===== src/rtl/uart_frame_pkg.sv =====
// Shared types and constants for the UART frame parser and its payload buffer.
package uart_frame_pkg;

   localparam int unsigned CHK_W       = 8;
   localparam logic [7:0]  SOF_DEFAULT = 8'hA5;

   typedef enum logic [2:0] {
      S_HUNT,
      S_LEN,
      S_PAYLOAD,
      S_CHK,
      S_DRAIN
   } state_t;

endpackage


===== src/rtl/frame_buf.sv =====
// Single-frame payload store: one synchronous write port, one combinational read port.
module frame_buf #(
   parameter int unsigned D_BITS  = 8,
   parameter int unsigned MAX_LEN = 16,
   parameter int unsigned IDX_W   = 8
) (
   input  logic              i_clk,
   input  logic              i_we,
   input  logic [IDX_W-1:0]  i_waddr,
   input  logic [D_BITS-1:0] i_wdata,
   input  logic [IDX_W-1:0]  i_raddr,
   output logic [D_BITS-1:0] o_rdata_c
);

   localparam int unsigned AW = (MAX_LEN > 1) ? $clog2(MAX_LEN) : 1;

   logic [D_BITS-1:0] mem_q [MAX_LEN];

   always_ff @(posedge i_clk) begin
      if (i_we) begin
         mem_q[AW'(i_waddr)] <= i_wdata;
      end
   end

   // Reads past the end of the array (one beyond the last beat) return zero.
   always_comb begin
      o_rdata_c = '0;
      if (32'(i_raddr) < MAX_LEN) begin
         o_rdata_c = mem_q[AW'(i_raddr)];
      end
   end

endmodule


===== src/rtl/uart_frame_parser.sv =====
// Extracts SOF/LEN/payload/CHK frames from a UART byte strobe and drains the payload over valid/ready.
// Optional inter-byte timeout enabled by defining UART_FRAME_PARSER_TIMEOUT_EN.
module uart_frame_parser
   import uart_frame_pkg::*;
#(
   parameter int unsigned D_BITS         = 8,
   parameter int unsigned MAX_LEN        = 16,
   parameter logic [7:0]  SOF_BYTE       = SOF_DEFAULT,
   parameter int unsigned TIMEOUT_CYCLES = 8680
) (
   input  logic              i_clk,
   input  logic              i_rst,
   input  logic [D_BITS-1:0] i_data,
   input  logic              i_rx_done,
   output logic [D_BITS-1:0] o_data,
   output logic              o_valid,
   input  logic              i_ready,
   output logic              o_last,
   output logic              o_frame_ok,
   output logic              o_frame_err,
   output logic              o_overrun
);

   state_t            state_q, state_d;
   logic [CHK_W-1:0]  len_q, len_d;
   logic [CHK_W-1:0]  cnt_q, cnt_d;
   logic [CHK_W-1:0]  acc_q, acc_d;
   logic [CHK_W-1:0]  rd_idx_q, rd_idx_d;
   logic [D_BITS-1:0] data_q, data_d;
   logic              valid_q, valid_d;
   logic              last_q, last_d;
   logic              ok_q, ok_d;
   logic              err_q, err_d;
   logic              ovr_q, ovr_d;

   logic              buf_we_c;
   logic [CHK_W-1:0]  rd_addr_c;
   logic [D_BITS-1:0] rd_data_c;
   logic [CHK_W-1:0]  byte_c;
   logic [CHK_W-1:0]  sum_c;
   logic              is_sof_c;
   logic              hs_c;
   logic              timeout_c;

   assign byte_c   = CHK_W'(i_data);
   assign sum_c    = acc_q + byte_c;
   assign is_sof_c = i_rx_done && (i_data == D_BITS'(SOF_BYTE));
   assign hs_c     = valid_q && i_ready;

   // Read address looks one beat ahead so the next o_data is ready at the handshake.
   assign rd_addr_c = (state_q == S_DRAIN) ? rd_idx_q + CHK_W'(1) : '0;

   frame_buf #(
      .D_BITS  (D_BITS),
      .MAX_LEN (MAX_LEN),
      .IDX_W   (CHK_W)
   ) u_buf (
      .i_clk     (i_clk),
      .i_we      (buf_we_c),
      .i_waddr   (cnt_q),
      .i_wdata   (i_data),
      .i_raddr   (rd_addr_c),
      .o_rdata_c (rd_data_c)
   );

`ifdef UART_FRAME_PARSER_TIMEOUT_EN
   localparam int unsigned GAP_W = $clog2(TIMEOUT_CYCLES + 1);

   logic [GAP_W-1:0] gap_q, gap_d;

   // Idle-gap counter runs only while a frame is partially received.
   always_comb begin
      gap_d     = '0;
      timeout_c = 1'b0;
      if ((state_q == S_LEN) || (state_q == S_PAYLOAD) || (state_q == S_CHK)) begin
         if (!i_rx_done) begin
            if (gap_q == GAP_W'(TIMEOUT_CYCLES - 1)) begin
               timeout_c = 1'b1;
            end else begin
               gap_d = gap_q + GAP_W'(1);
            end
         end
      end
   end

   always_ff @(posedge i_clk) begin
      if (i_rst) begin
         gap_q <= '0;
      end else begin
         gap_q <= gap_d;
      end
   end
`else
   logic [31:0] unused_timeout_c;

   assign unused_timeout_c = 32'(TIMEOUT_CYCLES);
   assign timeout_c        = 1'b0;
`endif

   // Next-state and registered-output logic.
   always_comb begin
      state_d  = state_q;
      len_d    = len_q;
      cnt_d    = cnt_q;
      acc_d    = acc_q;
      rd_idx_d = rd_idx_q;
      data_d   = data_q;
      valid_d  = valid_q;
      last_d   = last_q;
      ok_d     = 1'b0;
      err_d    = 1'b0;
      ovr_d    = 1'b0;
      buf_we_c = 1'b0;

      unique case (state_q)
         S_HUNT: begin
            if (is_sof_c) begin
               state_d = S_LEN;
            end
         end
         S_LEN: begin
            if (i_rx_done) begin
               if ((byte_c == '0) || (byte_c > CHK_W'(MAX_LEN))) begin
                  err_d   = 1'b1;
                  state_d = S_HUNT;
               end else begin
                  len_d   = byte_c;
                  acc_d   = byte_c;
                  cnt_d   = '0;
                  state_d = S_PAYLOAD;
               end
            end
         end
         S_PAYLOAD: begin
            if (i_rx_done) begin
               buf_we_c = 1'b1;
               acc_d    = sum_c;
               cnt_d    = cnt_q + CHK_W'(1);
               if (cnt_d == len_q) begin
                  state_d = S_CHK;
               end
            end
         end
         S_CHK: begin
            if (i_rx_done) begin
               if (sum_c == '0) begin
                  ok_d     = 1'b1;
                  state_d  = S_DRAIN;
                  valid_d  = 1'b1;
                  rd_idx_d = '0;
                  data_d   = rd_data_c;
                  last_d   = (len_q == CHK_W'(1));
               end else begin
                  err_d   = 1'b1;
                  state_d = S_HUNT;
               end
            end
         end
         S_DRAIN: begin
            // The final handshake frees the parser, so a coincident byte is hunted, not dropped.
            if (hs_c && last_q) begin
               valid_d = 1'b0;
               last_d  = 1'b0;
               state_d = is_sof_c ? S_LEN : S_HUNT;
            end else begin
               ovr_d = i_rx_done;
               if (hs_c) begin
                  rd_idx_d = rd_idx_q + CHK_W'(1);
                  data_d   = rd_data_c;
                  last_d   = (rd_idx_d == len_q - CHK_W'(1));
               end
            end
         end
         default: begin
            state_d = S_HUNT;
         end
      endcase

      if (timeout_c) begin
         err_d   = 1'b1;
         state_d = S_HUNT;
      end
   end

   always_ff @(posedge i_clk) begin
      if (i_rst) begin
         state_q  <= S_HUNT;
         len_q    <= '0;
         cnt_q    <= '0;
         acc_q    <= '0;
         rd_idx_q <= '0;
         data_q   <= '0;
         valid_q  <= 1'b0;
         last_q   <= 1'b0;
         ok_q     <= 1'b0;
         err_q    <= 1'b0;
         ovr_q    <= 1'b0;
      end else begin
         state_q  <= state_d;
         len_q    <= len_d;
         cnt_q    <= cnt_d;
         acc_q    <= acc_d;
         rd_idx_q <= rd_idx_d;
         data_q   <= data_d;
         valid_q  <= valid_d;
         last_q   <= last_d;
         ok_q     <= ok_d;
         err_q    <= err_d;
         ovr_q    <= ovr_d;
      end
   end

   assign o_data      = data_q;
   assign o_valid     = valid_q;
   assign o_last      = last_q;
   assign o_frame_ok  = ok_q;
   assign o_frame_err = err_q;
   assign o_overrun   = ovr_q;

endmodule


===== config.mk =====
export PLATFORM = asap7
export DESIGN_NAME = uart_frame_parser
export DESIGN_NICKNAME = d
export VERILOG_FILES = /design/src/rtl/uart_frame_pkg.sv /design/src/rtl/frame_buf.sv /design/src/rtl/uart_frame_parser.sv
export SDC_FILE = /design/constraint.sdc
export NUM_CORES = 1
export LEC_CHECK = 0
export BUFFER_PORTS_ARGS = -buffer_cell BUFx2_ASAP7_75t_R
export CORE_MARGIN = 2.5
export CORE_UTILIZATION = 55
export CORNER = BC
export DETAILED_ROUTE_END_ITERATION = 8
export GPL_TIMING_DRIVEN = 0
export PLACE_DENSITY = 0.8
export SYNTH_ARGS = -nofsm -noshare
export SYNTH_HDL_FRONTEND = slang
export SYNTH_HIERARCHICAL = 1
export SYNTH_MINIMUM_KEEP_SIZE = 0
export SYNTH_SLANG_ARGS = --single-unit

===== constraint.sdc =====
# times in ps, capacitances in fF
create_clock -name i_clk -period 305 [get_ports i_clk]
set_input_delay 61 -clock i_clk [delete_from_list [all_inputs] [get_ports i_clk]]
set_output_delay 61 -clock i_clk [all_outputs]
set_load 2 [all_outputs]

==> results of run 1 <==
routing by layer:
layer  part of all wire  vias to the layer above  global-route usage
M1                    -                     3617                   -
M2                 0.40                     5088               0.193
M3                 0.46                      587               0.150
M4                 0.12                       38              0.0247
M5                0.015                        2              0.0135
M6                    0                        0                   0
M7                    0                        -                   0
sequential cells by signal, indices dropped and copies added (netlist names):
signal       flops
o_frame_err      1
len_q            8
cnt_q            8
o_valid          1
rd_idx_q         8
o_frame_ok       1
acc_q            8
u_buf/mem_q    128
state_q          3
o_data           8
o_overrun        1
o_last           1
layout make-up:
type / instances / share of cell area
Buffer: 79 / 0.0575
Clock buffer: 20 / 0.0266
Clock inverter: 12 / 0.0161
Inverter: 60 / 0.0186
Multi-Input combinational cell: 721 / 0.505
Sequential cell: 176 / 0.342
Tap cell: 114 / 0.0221
Timing Repair Buffer: 25 / 0.0123
where the power goes:
group	switching, mW	internal, mW
combinational	0.133	0.133
sequential	0.0221	0.924
clock	0.388	0.401
total	0.543	1.46
worst min-delay path by stage:
stage	from	to	slack [ps]	cells past startpoint
floorplan	o_valid	o_valid	41	1
global placement	o_valid	o_valid	42	1
detailed placement	o_valid	o_valid	42	1
CTS	i_rx_done	o_overrun	16	2
global route	i_rx_done	o_overrun	14	2
finish	i_rx_done	o_overrun	16	2
through the flow:
stage	TNS [ps]	worst slack (ps)	hold WS, ps	area (sq um)	util
final	0	4.70	16.4	150	0.619
after global routing	-0.837	-0.529	13.6	150	0.619
after CTS	0	3.80	16.0	150	0.618
after detailed placement	-1189	-56.6	42.1	143	0.591
after global placement	-1118	-54.7	42.5	143	0.591
after floorplan	0	0.0946	40.6	138	-
timing repair:
| action | in CTS | in global routing |
|---|---|---|
| gates cloned | 0 | 0 |
| gates resized for setup | 2 | 8 |
| pin swaps | 1 | 3 |
| hold buffers | 0 | 0 |
| setup buffers | 1 | 1 |
| setup endpoints to repair | 27 | 13 |
==> qor.csv, run 1 <==
stage,metric,value,unit
run_status,outcome,"finished, final reports clean",
critical_path,crit_family,simple AND/OR/NAND/NOR gates,
timing,slew_headroom,0.806,
pwr,powerDensity,13300,nW/um^2
placement,place.gp.congestion,0.611,
route,dr_wl_m4,330,um
finish,drive_above_1_share,0.390,
global_route,grt_pass1_wl,4.39,mm
synthesis,syn_avg_cell_area,0.133,sq um
critical_path,cp.depth,12,
critical_path,cpMostUsedCell,NAND2x1,
critical_path,end_kind,flop,
finish,multi_input_area,75.9,sq um
global_route,grt_max_degree,18,
finish,final_cell_mix,"DFFHQNx1 (175), AO21x1 (116), NAND2x1 (104)",
critical_path,crit_type,reg -> reg,
critical_path,cp_slowest_cell,DFFHQNx1,
finish,nFillCells,1225,
critical_path,startpoint,state_q[1],
clocking,cts.sinks,176,
placement,post-place-cells,1173,
timing,fin_crit,300,ps
synthesis,synthesis.nets,1049,
clocking,cts_root_buf,BUFx4,
critical_path,critPathBufInv,6,
clocking,cts_buffers,17,
timing,fmax,3.33,GHz
route,m2_length,1.15,mm
critical_path,cpPeakStageDelay,34,ps
timing,slew_violations,0,
finish,fin_cells,1207,
route,wl_per_cell,2.36,um
clocking,cts_tree,done,
critical_path,critical_path.max_fanout,13,
clocking,clock_latency,65,ps
timing,hold_viol_final,0,
route,route.detailed.drc,0,
finish,seq_area,51.3,sq um
global_route,gr-total-overflow,0,
critical_path,crit_path_start_kind,flop,
critical_path,cp_cell_sequence,"BUFx2, INVx1, AND3x1, NAND2x1, INVx3, INVx2, OR3x2, OR3x1, BUFx6f, BUFx12f, NAND2x1, OA21x2",
timing,setup_viol,0,
clocking,cts_buffer_depth,2,
critical_path,arrival,355,ps
route,wirelength,2.85,mm
critical_path,rrSetupSlack,5,ps
clocking,path_clk_slew,14,ps
critical_path,reg2reg_from,state_q[1],
timing,fin_crit_sh,0.985,
synthesis,ys_warn_count,33,
route,viasPerCell,7.73,
placement,dp_hpwl,2.05,mm
finish,synthToLayoutAreaGrowth,8.80,%
floorplan,rows,57,
finish,fin_nets,1093,
global_route,track_usage,0.0786,
timing,worstMarginPinSlew,62.0,ps
floorplan,die_area,435,sq um
pwr,irDropWorstVdd,5.61,mV
route,vias,9332,
pwr,power,2.00,mW
route,drtIter0Drc,190,
global_route,grt_pass1_vias,8364,
critical_path,worstPathRequired,360,ps
floorplan,start_util,0.569,
critical_path,r2r-end,u_buf/mem_q[4][5],
finish,final_common_cell,DFFHQNx1,
route,m3_length,1.32,mm
timing,clock_skew,5.36,ps
route,final_antenna_net_count,0,
clocking,cts_max_level,4,
synthesis,synthCells,1036,
finish,antenna_cells,0,
critical_path,critPathCapture,u_buf/mem_q[4][5],
pwr,p_leak,109,nW
synthesis,syn_area,138,sq um
route,detail_route.first_pass.iterations,4,
floorplan,die_w,20.8,um
min_path,hp-class,in -> reg,
floorplan,io_pins,25,
placement,io_buffers,23,
critical_path,rr_worst_depth,12,
floorplan,fp.coreArea,243,sq um
job,drv_cap,0,
floorplan,die_h,20.8,um
Note: power is estimated with default switching activity, not from simulation.
==> run 2: changes to the inputs <==
- PLACE_DENSITY: 0.8 -> 0.77
- RECOVER_POWER: default -> 100
==> run 2 against run 1 <==
Via count shrank 1.2%. Routed wire length is essentially flat. Final area shrank 0.99%. Worst hold slack gained 0.70 ps. Register-to-register slack is essentially flat. Count of clock-buffer cells in the layout grew 1. Final cell count is essentially flat. Fmax shrank 0.15%. Clock power grew 4.2%. Worst setup slack lost 0.45 ps. Die area is the same. Combinational power is essentially flat.
==> qor.csv, run 2 (same netlist as run 1, synthesis figures left out) <==
stage,metric,value,unit,change
placement,dp_slack,-59.5,ps,was -56.6 ps
route,route.detailed.drc,0,,unchanged
pwr,seqPwrFrac,0.465,,was 0.473
critical_path,end_kind,flop,,unchanged
global_route,track_usage,0.0783,,was 0.0786
route,drtIter0Drc,216,,was 190
finish,regMostFlops,u_buf/mem_q,,unchanged
finish,multi_input_area,75.7,sq um,was 75.9 sq um
timing,fin_crit,301,ps,was 300 ps
timing,slew_headroom,0.805,,was 0.806
critical_path,arrival,348,ps,was 355 ps
critical_path,cpPeakStageDelay,35,ps,was 34 ps
run_status,outcome,"finished, final reports clean",,unchanged
pwr,intPower,1.51,mW,was 1.46 mW
route,m3_length,1.34,mm,was 1.32 mm
critical_path,cp_cell_sequence,"BUFx2, OR4x1, OR3x1, OR2x2, XOR2x2, AND2x2, OR4x1, NOR2x2, AO32x1, INVx1, AOI211x1",,"was BUFx2, INVx1, AND3x1, NAND2x1, INVx3, INVx2, OR3x2, OR3x1, BUFx6f, BUFx12f, NAND2x1, OA21x2"
finish,antenna_cells,0,,unchanged
timing,final.setup.worst_slack,4.25,ps,was 4.70 ps
job,drv_cap,0,,unchanged
global_route,grt_pass1_vias,8331,,"was 8,364"
finish,largest_reg_flops,128,,unchanged
timing,slew_violations,0,,unchanged
clocking,path_clk_slew,15,ps,was 14 ps
finish,final_common_cell,DFFHQNx1,,unchanged
clocking,hold_buffers,0,,unchanged
clocking,cts_root_buf,BUFx4,,unchanged
global_route,grt_max_degree,17,,was 18
pwr,power_frac_comb,0.131,,was 0.133
placement,dp_hpwl,2.07,mm,was 2.05 mm
clocking,cts_buffer_depth,2,,unchanged
critical_path,cpMostUsedCell,OR4x1,,was NAND2x1
pwr,powerDensity,13700,nW/um^2,"was 13,300 nW/um^2"
timing,rsz0062_at_grt,no,,
timing,fin_crit_sh,0.986,,was 0.985
finish,synthToLayoutAreaGrowth,7.73,%,was 8.80%
route,detail_route.first_pass.iterations,3,,was 4
floorplan,rows,57,,unchanged
pwr,power_switching,0.526,mW,was 0.543 mW
route,vias,9221,,"was 9,332"
finish,design_area,149,sq um,was 150 sq um
pwr,clock_power_share,0.404,,was 0.394
timing,whs,17.1,ps,was 16.4 ps
route,final_antenna_net_count,0,,unchanged
pwr,swShare,0.258,,was 0.271
route,wirelength,2.84,mm,was 2.85 mm
global_route,grt_pass1_wl,4.40,mm,was 4.39 mm
placement,place.gp.congestion,0.605,,was 0.611
critical_path,critical_path.max_fanout,8,,was 13
clocking,clock_latency,63,ps,was 65 ps
pwr,irDropWorstVdd,7.28,mV,was 5.61 mV
critical_path,cp_slowest_cell,DFFHQNx1,,unchanged
route,m2_length,1.18,mm,was 1.15 mm
floorplan,io_pins,25,,unchanged
placement,io_buffers,23,,unchanged
finish,nFillCells,1270,,"was 1,225"
clocking,cts_tree,done,,unchanged
clocking,cts.sinks,176,,unchanged
route,viasPerCell,7.63,,was 7.73
finish,drive_above_1_share,0.387,,was 0.390
route,wl_per_cell,2.35,um,was 2.36 um
pwr,power,2.03,mW,was 2.00 mW
floorplan,fp.coreArea,243,sq um,unchanged
clocking,cts_max_level,4,,unchanged
placement,post-place-cells,1173,,unchanged
timing,setup_viol,0,,unchanged
finish,fin_nets,1094,,"was 1,093"
timing,final.setup.tns,0,ps,unchanged
timing,fmax,3.33,GHz,about the same
global_route,gr-total-overflow,0,,unchanged
min_path,hp-class,in -> reg,,unchanged
pwr,p_leak,108,nW,was 109 nW
timing,worstMarginPinSlew,62.4,ps,was 62.0 ps
placement,dpl_cell_area,143,sq um,unchanged
floorplan,die_h,20.8,um,unchanged
route,dr_wl_m4,301,um,was 330 um
finish,post-route-util,0.613,,was 0.619
floorplan,start_util,0.569,,unchanged
floorplan,die_w,20.8,um,unchanged
finish,fin_cells,1208,,"was 1,207"
floorplan,die_area,435,sq um,unchanged
finish,final_cell_mix,"DFFHQNx1 (175), AO21x1 (116), NAND2x1 (104)",,unchanged
critical_path,crit_type,reg -> reg,,unchanged
timing,clock_skew,4.88,ps,was 5.36 ps
timing,hold_viol_final,0,,unchanged
critical_path,worstPathRequired,353,ps,was 360 ps
finish,seq_area,51.3,sq um,unchanged
critical_path,crit_path_start_kind,flop,,unchanged
clocking,cts_buffers,17,,unchanged
==> run 2: cell types whose count changed in the layout (fill, tap and decap cells not counted), moves of 2 or more <==
cell,previous run,this run
BUFx6f,18,13
BUFx12f,7,5
BUFx2,63,77
AND3x2,2,0
AND3x1,14,16
INVx5,0,4
BUFx3,16,9
CKINVDCx5p33,3,1
CKINVDCx6p67,2,0
==> run 2: critical path, delay by kind of cell (launching register included) <==
kind | cells | cell delay, ps
compound gates | 2 | 36
xor+xnor | 1 | 22
buf+inv | 2 | 32
flops | 1 | 35
simple gates | 6 | 157
==> run 2: layer usage <==
layer	part of all wire	global-route usage
M4	0.11	0.0227
M3	0.47	0.152
M7	0	0
M2	0.41	0.194
M6	0	0
M5	0.0095	0.0108
==> run 2: final timing paths <==
kind | startpoint | cells after the start | slack, ps | to
setup / recovery | rd_idx_q[0] | 11 | 4 | o_data[3]
hold / removal | i_rx_done | 2 | 17 | o_overrun
setup reg to reg | rd_idx_q[0] | 11 | 4 | o_data[3]
hold reg to reg | o_valid | 1 | 43 | o_valid
==> run 2: cell type report <==
type	instances	area share
Sequential cell	176	0.345
Inverter	60	0.0187
Clock inverter	11	0.00872
Buffer	79	0.0523
Timing Repair Buffer	26	0.0130
Multi-Input combinational cell	721	0.509
Tap cell	114	0.0223
Clock buffer	21	0.0309
==> run 2: timing repair <==
item                                    in CTS  in global routing
endpoints found under the setup margin      23                 10
cloned                                       0                  0
pin swaps                                    1                  5
gates resized for setup                      2                  5
setup buffers                                1                  2
endpoints found under the hold margin        0                  0
==> run 2: power by group through the flow <==
stage	combinational, mW	clock (mW)	sequential (mW)
final	0.266	0.822	0.946
after floorplan	0.219	0	0.975
after global placement	0.261	0	0.977
after detailed placement	0.262	0	0.977
after CTS	0.264	0.826	0.946
after global routing	0.277	0.849	0.947
==> run 3: changes to the inputs <==
- CELL_PAD_IN_SITES_DETAIL_PLACEMENT: default -> 0
- CELL_PAD_IN_SITES_GLOBAL_PLACEMENT: default -> 2
- CORE_UTILIZATION: 55 -> 39
- PLACE_DENSITY: 0.77 -> default
- PLACE_DENSITY_LB_ADDON: default -> 0.1
==> run 3 against run 2 <==
Sequential power about the same. Sequential cell count unchanged. Clock power increased by 1%. Sequential share of layout area down 0.35 points. Critical path depth unchanged. Global-route usage fell by 0.78 points. Worst hold slack gained 2.7 ps. Clock skew increased by 0.38 ps. Worst setup slack gained 4.9 ps. Routed wire length is 18% higher. Largest cell class unchanged. Largest power group unchanged. Highest routed layer unchanged.
==> qor.csv, run 3 (same netlist as run 1, synthesis figures left out) <==
stage,metric,value,unit,change
run_status,outcome,"finished, final reports clean",,unchanged
placement,place.gp.congestion,0.576,,was 0.605
finish,antenna_cells,0,,unchanged
timing,fin_crit_sh,0.970,,was 0.986
finish,drive_above_1_share,0.397,,was 0.387
pwr,irDropWorstVdd,4.82,mV,was 7.28 mV
critical_path,rrSetupSlack,9,ps,was 4 ps
clocking,cts_buffer_depth,2,,unchanged
floorplan,io_pins,25,,unchanged
global_route,track_usage,0.0705,,was 0.0783
finish,final_common_cell,DFFHQNx1,,unchanged
critical_path,rr_worst_depth,11,,unchanged
finish,fin_cells,1243,,"was 1,208"
critical_path,critical_path.max_fanout,8,,unchanged
timing,clock_skew,5.25,ps,was 4.88 ps
route,m2_length,1.62,mm,was 1.18 mm
timing,worstMarginPinSlew,70.8,ps,was 62.4 ps
timing,setup_viol,0,,unchanged
clocking,path_clk_slew,13,ps,was 15 ps
finish,fin_nets,1107,,"was 1,094"
floorplan,rows,68,,was 57
route,drtIter0Drc,194,,was 216
critical_path,end_kind,flop,,unchanged
placement,post-place-cells,1195,,"was 1,173"
pwr,powerDensity,13700,nW/um^2,about the same
floorplan,fp.coreArea,344,sq um,was 243 sq um
placement,dp_hpwl,2.40,mm,was 2.07 mm
timing,fin_crit,296,ps,was 301 ps
route,detail_route.first_pass.iterations,4,,was 3
global_route,gr-total-overflow,0,,unchanged
timing,fmax,3.38,GHz,was 3.33 GHz
route,m3_length,1.46,mm,was 1.34 mm
timing,rsz0062_at_grt,no,,unchanged
route,final_antenna_net_count,0,,unchanged
global_route,grt_pass1_wl,4.88,mm,was 4.40 mm
min_path,hp-start,i_rx_done,,unchanged
clocking,cts_tree,done,,unchanged
global_route,grt_max_degree,17,,unchanged
finish,synthToLayoutAreaGrowth,8.83,%,was 7.73%
pwr,p_leak,109,nW,was 108 nW
clocking,cts_max_level,4,,unchanged
finish,regMostFlops,u_buf/mem_q,,unchanged
critical_path,r2r-end,o_data[3],,unchanged
route,dr_wl_m4,229,um,was 301 um
clocking,cts_root_buf,BUFx4,,unchanged
clocking,clock_latency,65,ps,was 63 ps
min_path,hp-class,in -> reg,,unchanged
critical_path,arrival,345,ps,was 348 ps
critical_path,crit_type,reg -> reg,,unchanged
route,vias,9348,,"was 9,221"
min_path,min_delay_path_depth,2,,unchanged
global_route,grt_pass1_vias,8139,,"was 8,331"
timing,hold_viol_final,0,,unchanged
floorplan,die_area,567,sq um,was 435 sq um
finish,largest_reg_flops,128,,unchanged
route,route.detailed.drc,0,,unchanged
pwr,power,2.05,mW,was 2.03 mW
route,wirelength,3.35,mm,was 2.84 mm
floorplan,die_w,23.8,um,was 20.8 um
timing,slew_headroom,0.779,,was 0.805
placement,io_buffers,23,,unchanged
critical_path,crit_path_start_kind,flop,,unchanged
job,drv_cap,0,,unchanged
clocking,cts_buffers,17,,unchanged
route,viasPerCell,7.52,,was 7.63
clocking,cts.sinks,176,,unchanged
timing,slew_violations,0,,unchanged
critical_path,reg2reg_from,rd_idx_q[1],,was rd_idx_q[0]
min_path,holdPathEnd,o_overrun,,unchanged
floorplan,start_util,0.401,,was 0.569
critical_path,worstPathRequired,354,ps,was 353 ps
timing,final.setup.tns,0,ps,unchanged
clocking,hold_buffers,0,,unchanged
route,wl_per_cell,2.69,um,was 2.35 um
floorplan,die_h,23.8,um,was 20.8 um
finish,final_cell_mix,"DFFHQNx1 (175), AO21x1 (116), NAND2x1 (103)",,"was DFFHQNx1 (175), AO21x1 (116), NAND2x1 (104)"
-- run 3: metrics by stage --
stage	cell area [sq um]	utilization	hold WS, ps	setup WS (ps)
2_1_floorplan	138	-	40.6	0.0946
3_3_place_gp	144	0.419	42.6	-65.0
3_5_place_dp	144	0.419	42.3	-63.8
4_1_cts	150	0.436	15.6	0.731
5_1_grt	150	0.437	15.7	0.326
6_report	150	0.437	19.9	9.18
-- run 3: how the worst max path moves through the flow --
stage                   to  slack, ps  cells past startpoint   startpoint
5_1_grt          o_data[3]        0.3                     11  rd_idx_q[1]
4_1_cts          o_data[3]        0.7                     11  rd_idx_q[1]
3_5_place_dp     o_data[2]        -64                     14    i_data[0]
6_report         o_data[3]          9                     11  rd_idx_q[1]
3_3_place_gp     o_data[2]        -65                     14    i_data[0]
2_1_floorplan  rd_idx_q[6]       0.09                     13    i_data[0]
-- run 3: cell type report --
type                       count  area [sq um]
timing repair buffer          39          2.99
buffer                        79          7.70
inverter                      60          2.80
fill                        1774           194
multi-input combinational    721          75.8
sequential                   176          51.3
tap                          136          3.97
clock buffer                  27          5.28
clock inverter                 5         0.423
-- run 3: worst max-delay path, cell delays in order, from the launching register on --
cell and delay (ps):
DFFHQNx1 35, BUFx2 22, OR4x1 32, OR3x2 32, OR2x2 23, XOR2x2 22, AND2x2 15, OR4x2 36
NOR2x2 16, AO32x1 26, INVx1 9, AOI211x1 10
-- run 3: per-layer routing --
metal  share of wire  global-route usage  vias to the layer above
M1                 -                   -                     3644
M7                 0                   0                        -
M6                 0                   0                        0
M4             0.068              0.0220                       39
M3              0.44               0.125                      354
M2              0.48               0.187                     5311
M5            0.0093              0.0100                        0
-- run 3: power breakdown --
part	total [mW]	switching, mW	internal [mW]
Sequential	0.947	0.0224	0.924
Clock	0.832	0.345	0.486
Combinational	0.275	0.141	0.135
-- run 3: repair_timing --
item | 4_1_cts | 5_1_grt
resized for setup | 7 | 6
pin swaps | 2 | 5
setup buffers | 1 | 15
endpoints found under the setup margin | 45 | 28
